[src/rtl/ak16_pkg.sv]
// Shared definitions for the 16-bit pipelined CPU front end: data width,
// the NOP encoding presented when no instruction is available, the default
// reset fetch address and the {pc, instr} record carried by the prefetch queue.
package ak16_pkg;

    localparam int XLEN = 16;

    localparam logic [XLEN-1:0] NOP_INSTR        = 16'h0000;
    localparam logic [XLEN-1:0] DEFAULT_RESET_PC = 16'h0000;

    typedef struct packed {
        logic [XLEN-1:0] pc;
        logic [XLEN-1:0] instr;
    } fetch_entry_t;

endpackage

[src/rtl/if_prefetch_queue_if.sv]
// Bundle of the prefetch queue's bus signals: the instruction memory
// request/grant/response channel, the redirect/halt controls from the
// pipeline and the valid/ready output channel towards IF/ID.
// The master modport is the prefetch queue itself; the slave modport is the
// surrounding environment (memory, branch unit and consumer).
interface if_prefetch_queue_if;
    import ak16_pkg::*;

    logic            imem_req;
    logic [XLEN-1:0] imem_addr;
    logic            imem_gnt;
    logic            imem_rvalid;
    logic [XLEN-1:0] imem_rdata;

    logic            redirect;
    logic [XLEN-1:0] redirect_pc;
    logic            halt;

    logic            out_valid;
    logic            out_ready;
    logic [XLEN-1:0] out_pc;
    logic [XLEN-1:0] out_instr;

    modport master (
        output imem_req, imem_addr, out_valid, out_pc, out_instr,
        input  imem_gnt, imem_rvalid, imem_rdata, redirect, redirect_pc, halt, out_ready
    );

    modport slave (
        input  imem_req, imem_addr, out_valid, out_pc, out_instr,
        output imem_gnt, imem_rvalid, imem_rdata, redirect, redirect_pc, halt, out_ready
    );

endinterface

[src/rtl/ifq_fifo.sv]
// Small synchronous FIFO of fetch entries used as the prefetch queue storage.
// Push and pop may happen together, even when full (the pop frees the slot
// the push fills). Clear empties the queue in a single cycle and wins over
// any push/pop in the same cycle. The head output is the raw slot contents;
// the caller decides what to show when count is zero.
module ifq_fifo
    import ak16_pkg::*;
#(
    parameter int DEPTH = 4
) (
    input  logic                   clk,
    input  logic                   rst_n,
    input  logic                   push,
    input  logic                   pop,
    input  logic                   clear,
    input  fetch_entry_t           wdata,
    output logic [$clog2(DEPTH):0] count,
    output fetch_entry_t           head
);

    localparam int AW = $clog2(DEPTH);
    localparam int CW = AW + 1;
    localparam logic [CW-1:0] FULL_COUNT = CW'(DEPTH);

    fetch_entry_t  mem [DEPTH];
    logic [AW-1:0] rd_ptr;
    logic [AW-1:0] wr_ptr;
    logic          do_push;
    logic          do_pop;

    assign do_pop  = pop && (count != '0);
    assign do_push = push && ((count != FULL_COUNT) || do_pop);
    assign head    = mem[rd_ptr];

    // Pointer and occupancy bookkeeping; clear resets the queue to empty.
    always_ff @(posedge clk or negedge rst_n) begin
        if (!rst_n) begin
            rd_ptr <= '0;
            wr_ptr <= '0;
            count  <= '0;
        end else if (clear) begin
            rd_ptr <= '0;
            wr_ptr <= '0;
            count  <= '0;
        end else begin
            if (do_push) begin
                wr_ptr <= wr_ptr + AW'(1);
            end
            if (do_pop) begin
                rd_ptr <= rd_ptr + AW'(1);
            end
            if (do_push && !do_pop) begin
                count <= count + CW'(1);
            end else if (do_pop && !do_push) begin
                count <= count - CW'(1);
            end
        end
    end

    // Entry storage; slots are not reset because the count says which are live.
    always_ff @(posedge clk) begin
        if (do_push && !clear) begin
            mem[wr_ptr] <= wdata;
        end
    end

endmodule

[src/rtl/if_prefetch_queue.sv]
// Instruction prefetch queue in front of the IF stage.
// Issues in-order word fetches while queue slots plus in-flight fetches leave
// room (credit rule), tags each returned word with its PC, and presents the
// head entry over valid/ready. A redirect flushes the queue, reloads both PCs
// and arms a drop counter so responses to fetches issued before the redirect
// are swallowed as they come back. Halt only stops new requests.
// Optional build macro: IFQ_PERF_EN adds the perf_empty_cycles and
// perf_flushes saturating counters as extra output ports.
module if_prefetch_queue
    import ak16_pkg::*;
#(
    parameter int              DEPTH           = 4,
    parameter int              MAX_OUTSTANDING = 2,
    parameter logic [XLEN-1:0] RESET_PC        = DEFAULT_RESET_PC
) (
    input  logic                   clk,
    input  logic                   rst_n,
    if_prefetch_queue_if.master    bus
`ifdef IFQ_PERF_EN
    ,
    output logic [XLEN-1:0]        perf_empty_cycles,
    output logic [XLEN-1:0]        perf_flushes
`endif
);

    localparam int CW = $clog2(DEPTH) + 1;
    localparam logic [CW:0]   DEPTH_W   = (CW + 1)'(DEPTH);
    localparam logic [CW-1:0] MAX_OUT_W = CW'(MAX_OUTSTANDING);

    logic [XLEN-1:0] fetch_pc;
    logic [XLEN-1:0] resp_pc;
    logic [CW-1:0]   count;
    logic [CW-1:0]   outstanding;
    logic [CW-1:0]   outstanding_next;
    logic [CW-1:0]   drop;
    logic [CW:0]     in_use;

    logic            req;
    logic            grant;
    logic            rsp;
    logic            accept;
    logic            out_valid;
    logic            pop;
    fetch_entry_t    wdata;
    fetch_entry_t    head;

    // Credits: a slot is reserved for every fetch in flight, so pushes never overflow.
    assign in_use = {1'b0, count} + {1'b0, outstanding};

    assign req = rst_n && !bus.halt && !bus.redirect
                 && (in_use < DEPTH_W) && (outstanding < MAX_OUT_W);

    assign grant  = req && bus.imem_gnt;
    assign rsp    = bus.imem_rvalid && (outstanding != '0);
    assign accept = rsp && (drop == '0) && !bus.redirect;

    assign outstanding_next = outstanding + CW'(grant) - CW'(rsp);

    assign out_valid = (count != '0) && !bus.redirect;
    assign pop       = out_valid && bus.out_ready;

    assign wdata.pc    = resp_pc;
    assign wdata.instr = bus.imem_rdata;

    assign bus.imem_req  = req;
    assign bus.imem_addr = fetch_pc;
    assign bus.out_valid = out_valid;
    assign bus.out_pc    = (count != '0) ? head.pc    : 16'h0000;
    assign bus.out_instr = (count != '0) ? head.instr : NOP_INSTR;

    ifq_fifo #(
        .DEPTH (DEPTH)
    ) u_fifo (
        .clk   (clk),
        .rst_n (rst_n),
        .push  (accept),
        .pop   (pop),
        .clear (bus.redirect),
        .wdata (wdata),
        .count (count),
        .head  (head)
    );

    // Fetch and response PCs advance on grant/accept and both reload on redirect.
    always_ff @(posedge clk or negedge rst_n) begin
        if (!rst_n) begin
            fetch_pc <= RESET_PC;
            resp_pc  <= RESET_PC;
        end else if (bus.redirect) begin
            fetch_pc <= bus.redirect_pc;
            resp_pc  <= bus.redirect_pc;
        end else begin
            if (grant) begin
                fetch_pc <= fetch_pc + 16'h0001;
            end
            if (accept) begin
                resp_pc <= resp_pc + 16'h0001;
            end
        end
    end

    // In-flight tracking; on redirect every fetch still out after this cycle becomes stale.
    always_ff @(posedge clk or negedge rst_n) begin
        if (!rst_n) begin
            outstanding <= '0;
            drop        <= '0;
        end else begin
            outstanding <= outstanding_next;
            if (bus.redirect) begin
                drop <= outstanding_next;
            end else if (rsp && (drop != '0)) begin
                drop <= drop - CW'(1);
            end
        end
    end

`ifdef IFQ_PERF_EN
    // Saturating counters for starved cycles and pipeline flushes.
    always_ff @(posedge clk or negedge rst_n) begin
        if (!rst_n) begin
            perf_empty_cycles <= '0;
            perf_flushes      <= '0;
        end else begin
            if (!out_valid && !bus.halt && (perf_empty_cycles != 16'hFFFF)) begin
                perf_empty_cycles <= perf_empty_cycles + 16'h0001;
            end
            if (bus.redirect && (perf_flushes != 16'hFFFF)) begin
                perf_flushes <= perf_flushes + 16'h0001;
            end
        end
    end
`endif

endmodule
[src/flat_wrapper.sv]
// flat-port wrapper written by rule: the top's interface ports become plain ports
module if_prefetch_queue_flat import ak16_pkg::*;
#(
    parameter int              DEPTH           = 4,
    parameter int              MAX_OUTSTANDING = 2,
    parameter logic [XLEN-1:0] RESET_PC        = DEFAULT_RESET_PC
)
  (clk, rst_n, bus_imem_req, bus_imem_addr, bus_out_valid, bus_out_pc, bus_out_instr, bus_imem_gnt, bus_imem_rvalid, bus_imem_rdata, bus_redirect, bus_redirect_pc, bus_halt, bus_out_ready);
  if_prefetch_queue_if bus_i ();
  input  logic clk;
  input  logic rst_n;
  output wire logic [$bits(bus_i.imem_req)-1:0] bus_imem_req;
  output wire logic [$bits(bus_i.imem_addr)-1:0] bus_imem_addr;
  output wire logic [$bits(bus_i.out_valid)-1:0] bus_out_valid;
  output wire logic [$bits(bus_i.out_pc)-1:0] bus_out_pc;
  output wire logic [$bits(bus_i.out_instr)-1:0] bus_out_instr;
  input wire logic [$bits(bus_i.imem_gnt)-1:0] bus_imem_gnt;
  input wire logic [$bits(bus_i.imem_rvalid)-1:0] bus_imem_rvalid;
  input wire logic [$bits(bus_i.imem_rdata)-1:0] bus_imem_rdata;
  input wire logic [$bits(bus_i.redirect)-1:0] bus_redirect;
  input wire logic [$bits(bus_i.redirect_pc)-1:0] bus_redirect_pc;
  input wire logic [$bits(bus_i.halt)-1:0] bus_halt;
  input wire logic [$bits(bus_i.out_ready)-1:0] bus_out_ready;
  assign bus_imem_req = bus_i.imem_req;
  assign bus_imem_addr = bus_i.imem_addr;
  assign bus_out_valid = bus_i.out_valid;
  assign bus_out_pc = bus_i.out_pc;
  assign bus_out_instr = bus_i.out_instr;
  assign bus_i.imem_gnt = bus_imem_gnt;
  assign bus_i.imem_rvalid = bus_imem_rvalid;
  assign bus_i.imem_rdata = bus_imem_rdata;
  assign bus_i.redirect = bus_redirect;
  assign bus_i.redirect_pc = bus_redirect_pc;
  assign bus_i.halt = bus_halt;
  assign bus_i.out_ready = bus_out_ready;
  if_prefetch_queue #(.DEPTH(DEPTH), .MAX_OUTSTANDING(MAX_OUTSTANDING), .RESET_PC(RESET_PC)) u_core (.clk(clk), .rst_n(rst_n), .bus(bus_i));
endmodule
[config.mk]
export PLATFORM = ihp-sg13g2
export DESIGN_NAME = if_prefetch_queue_flat
export DESIGN_NICKNAME = d
export VERILOG_FILES = /design/src/rtl/ak16_pkg.sv /design/src/rtl/if_prefetch_queue_if.sv /design/src/rtl/ifq_fifo.sv /design/src/rtl/if_prefetch_queue.sv /design/src/flat_wrapper.sv
export SDC_FILE = /design/constraint.sdc
export NUM_CORES = 1
export LEC_CHECK = 0
export ABC_AREA = 1
export BUFFER_PORTS_ARGS = -buffer_cell sg13g2_buf_4
export CAP_MARGIN = 10
export CORE_ASPECT_RATIO = 0.8
export CORE_MARGIN = 20
export CORE_UTILIZATION = 30
export CTS_CLUSTER_SIZE = 8
export DETAILED_ROUTE_END_ITERATION = 8
export HOLD_SLACK_MARGIN = 0.08
export PLACE_DENSITY_LB_ADDON = 0.05
export SYNTH_ARGS = -nofsm -noshare
export SYNTH_HDL_FRONTEND = slang
export SYNTH_SLANG_ARGS = --single-unit
export TNS_END_PERCENT = 1
[constraint.sdc]
create_clock -name clk -period 1.8 [get_ports clk]
set_input_delay 0.36 -clock clk [delete_from_list [all_inputs] [get_ports clk]]
set_output_delay 0.36 -clock clk [all_outputs]
set_load 0.005 [all_outputs]
==> reports/metrics.cfg, run 1 <==
[status]
status=finished with violations
violations=max-fanout violations

[place]
place_area_um2=18200
io_buffers=88
place_congestion=0.473
hpwl_mm=24.6

[die]
die_h_um=243
fp-row-count=53
die_area_um2=71500
initial_core_util=0.305
nWellTaps=0
die_w_um=294
boundaryPins=89
core_area_um2=50800

[route]
drt_wl_total_mm=32.3
ant_nets=0
drc=0
num_vias=7159
drt_first_iter_violations=240
first_pass_iters=4
vias_per_cell=5.35
wl_per_cell_um=24.1

[yosys]
yosysUniqueCellTypes=29
yosys-top-cells-area=dfrbpq_1 (55%), o21ai_1 (9.1%), nand2_1 (6.9%)
seq_area_frac_synth=0.548
syn_inst=1007
syn_area_um2=15500
synth_area_leader_cell=dfrbpq_1
yosysWarnings=1
synth.avg_cell_area_um2=15.4
synth-seq-cells=173
synth_top_area_share=0.548
synth_ff_type=dfrbpq_1

[critical_path]
slowest_stage=nand4_1
cp-start-kind=flip-flop
max_stage_delay_ns=0.28
crit_fanout=5
cp_data_arrival_time_ns=1.96
end_kind=flip-flop
critPathKind=flip-flop to flip-flop
cp_common_cell=nand2_2
crit_required_ns=2.06
path_buf_inv=0
critical_path.top_delay_family=simple AND/OR/NAND/NOR gates
crit_chain=nand2_2 -> nor3_2 -> nand4_1 -> nor3_2 -> nand4_1 -> nor3_2 -> nand3_1 -> nand2_2 -> nand2_2 -> nand2_2

[clock_network]
clk_pin_slew_ns=0.03
cts_max_level=5
clock_latency_ns=0.37
root_buffer=buf_8
max-clock-path-buffers=3
cts_tree=done
cts_buffers=49
postCtsSetupRepairBufs=0
numClockSinks=173

[finish]
diodes=0
seq_area_um2=8480
area_delta_synth_final_pct=28.6
multi_input_area_um2=5970
fillers=3282
layout-drive-gt1-share=0.159
fin_util=0.392
nets=1365
fin_area_um2=19900

[sta]
rsz0062_at_grt=true
fmax_mhz=587
finalHoldViolations=0
fin_crit_sh=0.947
slew_headroom=0.870
worst_pin_slew_ns=0.325
finalSetupViolations=0
finalSetupTns_ns=0
timing.final.crit_period_ns=1.70
drv_fanout=1
drv_slew=0
fin_skew_ns=0.00548
hold_slack_ns=0.169

[power]
vdd_drop_max_uv=6980
power_mw=13.5
power.leakage_nw=2020
power_density_nw_per_um2=676

[min_path]
hold_class=primary input to flip-flop

[grt]
grt_max_degree=17
grt_use_total=0.0607
antenna_found_initial=0
grt_pass1_wl_mm=50.5
grt-ovfl-total=0
grt_pass1_vias=7840

[flow_run]
drv_cap=0

==> cells in the final DEF (no fill, tap or decap), types with 8 or more instances in the layout <==
master    instances
nand2_1         147
buf_1            75
nand2b_1         71
a21oi_1         105
nand2_2           8
buf_16           16
buf_8            42
buf_2            23
tiehi           128
o21ai_1         155
inv_1           105
a22oi_1          26
nor2_1           51
dfrbpq_1        172
buf_4            98
nand3_1          62
==> cells by family after synthesis <==
kind of cell | Yosys count | share of synthesized area
AOI/OAI and AO/OA | 299 | 0.180
xor gates and xnor gates | 11 | 0.0103
buffers and inverters | 163 | 0.0688
DFF | 173 | 0.548
other | 1 | 0.000469
and+or+nand+nor | 360 | 0.193
==> through the flow <==
step / setup slack [ns] / instances
floorplan: 0.293 / 1134
global placement: 0.0891 / 1275
detailed placement: 0.0837 / 1275
CTS: 0.0276 / 1337
global route: -0.0629 / 1337
finish: 0.0962 / 1337
==> synthesized netlist by cell type (15+ instances only) <==
cell,instances
dfrbpq_1,173
nand3_1,62
buf_1,47
nand2b_1,71
buf_2,15
a21oi_1,112
nand2_1,148
inv_1,95
o21ai_1,155
nor2_1,52
a22oi_1,26
==> layout make-up <==
class / instances / share of cell area
flip-flops and latches: 173 / 0.426
tie cells: 128 / 0.0467
multi-input cells: 670 / 0.300
clock buffers: 49 / 0.0756
repair buffers: 205 / 0.120
clock inverters: 13 / 0.00355
inverters: 99 / 0.0284
==> worst paths after layout <==
kind	cells past startpoint	startpoint	to	slack (ns)
min reg2reg	2	u_core.u_fifo.mem[1][16]	u_core.u_fifo.mem[1][16]	0.29
max	10	u_core.bus.imem_addr[0]	u_core.bus.imem_addr[15]	0.1
max reg2reg	10	u_core.bus.imem_addr[0]	u_core.bus.imem_addr[15]	0.1
min in group asynchronous	1	rst_n	u_core.bus.imem_addr[3]	0.20
min	3	bus_redirect_pc[10]	u_core.resp_pc[10]	0.17
max in group asynchronous	4	rst_n	u_core.resp_pc[14]	0.82
==> routing by layer <==
| layer | share of wire | GRT usage | vias up | routed length [µm] |
|---|---|---|---|---|
| Metal2 | 0.51 | 0.131 | 3148 | 16400 |
| Metal1 | - | - | 3987 | - |
| Metal5 | 0 | 0 | - | 0 |
| Metal4 | 0.0040 | 0 | 0 | 130 |
| Metal3 | 0.49 | 0.113 | 24 | 15800 |
==> sequential cells by signal (all words and copies together) (netlist names) <==
register,flops
u_core.u_fifo.rd_ptr,2
u_core.resp_pc,16
u_core.bus.imem_addr,16
u_core.u_fifo.count,3
u_core.outstanding,3
u_core.drop,3
u_core.u_fifo.mem,128
u_core.u_fifo.wr_ptr,2
==> power breakdown <==
part | switching (mW) | internal [mW] | total [mW]
sequential | 0.255 | 6.16 | 6.41
combinational | 1.59 | 1.48 | 3.07
clock | 1.31 | 2.66 | 3.97
==> repair_timing <==
item | CTS | global route
gates resized for setup | 6 | 17
setup endpoints to repair | 32 | 31
hold buffers | 0 | 0
gates cloned | 0 | 0
hold endpoints to repair | 0 | 0
==> worst min-delay path, delay by kind of cell <==
family	cells	cell delay (ns)
buf+inv	1	0.06
compound gates	1	0.05
simple gates	1	0.04
(Power assumes the default switching activity.)
==> inputs of run 2 (changes only) <==
Settings changed: CORE_MARGIN 20 to default.
Clock period 1.8 ns to 1.7 ns, I/O delays scaled along.
==> run 2 against run 1 <==
Net effect:
- the flow still finishes with violations (max-fanout violations)
- hold slack worse by 0.021 ns
- utilization is 0.26 points higher
- sequential share of layout area is 0.28 points lower
- final cell count is 0.90% higher
- non-clock buffer count is 12 higher
- power is 6.5% higher
- worst setup slack better by 0.0038 ns
- clock power is 5.5% higher
- critical path type is now flip-flop to primary output
==> reports/metrics.cfg, run 2 (synthesis results as in run 1) <==
[die]
die_w_um=289  ; was 294 µm
die_h_um=238  ; was 243 µm
core_area_um2=50800  ; unchanged
initial_core_util=0.305  ; unchanged
boundaryPins=89  ; unchanged
die_area_um2=68800  ; was 71500 µm²
fp-row-count=53  ; unchanged
nWellTaps=0  ; unchanged

[finish]
nets=1377  ; was 1365
fin_area_um2=20000  ; was 19900 µm²
final_common_cell=dfrbpq_1  ; unchanged
diodes=0  ; unchanged
fin_util=0.395  ; was 0.392
regMostFlops=u_core.u_fifo.mem  ; unchanged
largest_reg_flops=128  ; unchanged
layout-drive-gt1-share=0.173  ; was 0.159
area_delta_synth_final_pct=29.5  ; was 28.6%
finalNonFillerCells=1349  ; was 1337
layout_common_cells=dfrbpq_1 (172), o21ai_1 (155), nand2_1 (147), tiehi (128), inv_1 (105)  ; was dfrbpq_1 (172), o21ai_1 (155), nand2_1 (147), tiehi (128)

[sta]
hold_slack_ns=0.148  ; was 0.169 ns
fin_skew_ns=0.00558  ; was 0.00548 ns
timing.final.crit_period_ns=1.60
worst_pin_slew_ns=0.312  ; was 0.325 ns
drv_slew=0  ; unchanged
finalHoldViolations=0  ; unchanged
fin_ws_ns=0.100  ; was 0.0962 ns
rsz0062_at_grt=true  ; unchanged
drv_fanout=1  ; unchanged
slew_headroom=0.876  ; was 0.870
finalSetupTns_ns=0  ; unchanged
finalSetupViolations=0  ; unchanged
fmax_mhz=625
fin_crit_sh=0.941

[place]
hpwl_mm=24.5  ; was 24.6 mm
pre_cts_ws_ns=0.0423  ; was 0.0837 ns
placed_cells=1284  ; was 1275
place_area_um2=18200  ; about the same
io_buffers=88  ; unchanged
place_congestion=0.478  ; was 0.473

[clock_network]
clock_latency_ns=0.37  ; about the same
cts_tree=done  ; unchanged
root_buffer=buf_8  ; unchanged
hold_buffers=0  ; unchanged
cts_buffers=49  ; unchanged
numClockSinks=173  ; unchanged
clk_pin_slew_ns=0.03  ; about the same
max-clock-path-buffers=3  ; unchanged
cts_max_level=5  ; unchanged

[critical_path]
reg2reg_to=u_core.resp_pc[14]  ; was u_core.bus.imem_addr[15]
end_kind=primary output  ; was flip-flop
cp_data_arrival_time_ns=1.26  ; was 1.96 ns
crit_required_ns=1.36  ; was 2.06 ns
startpoint=u_core.u_fifo.count[2]  ; was u_core.bus.imem_addr[0]
reg2reg_from=u_core.resp_pc[0]  ; was u_core.bus.imem_addr[0]
crit_fanout=8  ; was 5
reg2reg_setup_slack_ns=0.15  ; was 0.1 ns
rr_worst_depth=11  ; was 10
cp-start-kind=flip-flop  ; unchanged
critPathKind=flip-flop to primary output  ; was flip-flop to flip-flop

[min_path]
hold_class=primary input to flip-flop  ; unchanged
hold_start=bus_redirect_pc[9]  ; was bus_redirect_pc[10]
hold_end=u_core.resp_pc[9]  ; was u_core.resp_pc[10]
hold_depth=3  ; unchanged

[grt]
grt-ovfl-total=0  ; unchanged
grt_pass1_vias=7902  ; was 7840
grt_pass1_wl_mm=51.3  ; was 50.5 mm
grt_max_degree=17  ; unchanged
antenna_found_initial=0  ; unchanged
grt_use_total=0.0629  ; was 0.0607

[power]
power.leakage_nw=2020  ; about the same
vdd_drop_max_uv=10900  ; was 6980 µV
power_mw=14.3  ; was 13.5 mW
power_density_nw_per_um2=715  ; was 676 nW/µm²

[route]
ant_nets=0  ; unchanged
drt_wl_total_mm=32.4  ; was 32.3 mm
drt_first_iter_violations=213  ; was 240
drc=0  ; unchanged
vias_per_cell=5.40  ; was 5.35
num_vias=7279  ; was 7159
wl_per_cell_um=24.0  ; was 24.1 µm
first_pass_iters=4  ; unchanged

[flow_run]
drv_cap=0  ; unchanged

[status]
status=finished with violations  ; unchanged
violations=max-fanout violations  ; unchanged

[run 2: how the worst max path moves through the flow]
stage / slack (ns) / endpoint
2_1_floorplan: 0.21 / u_core.u_fifo.mem[3][10]
3_3_place_gp: 0.04 / u_core.u_fifo.mem[0][1]
3_5_place_dp: 0.04 / u_core.u_fifo.mem[0][1]
4_1_cts: -0.006 / bus_out_instr[6]
5_1_grt: -0.03 / bus_out_pc[14]
6_report: 0.10 / bus_out_pc[6]
[run 2: area by class of cell]
cell class | count | area (µm²)
Clock inverter | 13 | 70.8
Timing Repair Buffer | 217 | 2460
Inverter | 99 | 562
Multi-Input combinational cell | 670 | 6030
Fill cell | 3255 | 30700
Clock buffer | 49 | 1500
Sequential cell | 173 | 8480
Tie cell | 128 | 929
[run 2: worst max-delay path, stage by stage, from the launching register on]
cell and delay (ns):
dfrbpq_1 0.21, inv_1 0.09, nand2_2 0.06, inv_2 0.06, buf_8 0.11, buf_2 0.12
a21oi_1 0.11, buf_4 0.12
[run 2: routing by layer]
metal | wire, µm | GRT usage | up-vias
Metal1 | - | - | 4012
Metal2 | 16500 | 0.139 | 3232
Metal5 | 7 | 0 | -
Metal3 | 15800 | 0.115 | 33
Metal4 | 72 | 0 | 2
[run 2: repair_timing]
item / CTS / global route
endpoints found under the hold margin: 0 / 0
setup buffers: 1 / 2
gates resized for setup: 22 / 37
gates cloned: 0 / 0
pin swaps: 0 / 6
setup endpoints to repair: 33 / 38
[run 2: report_power, final]
part,switching [mW],internal [mW],total [mW]
combinational,1.73,1.62,3.35
sequential,0.270,6.52,6.79
clock,1.37,2.81,4.19
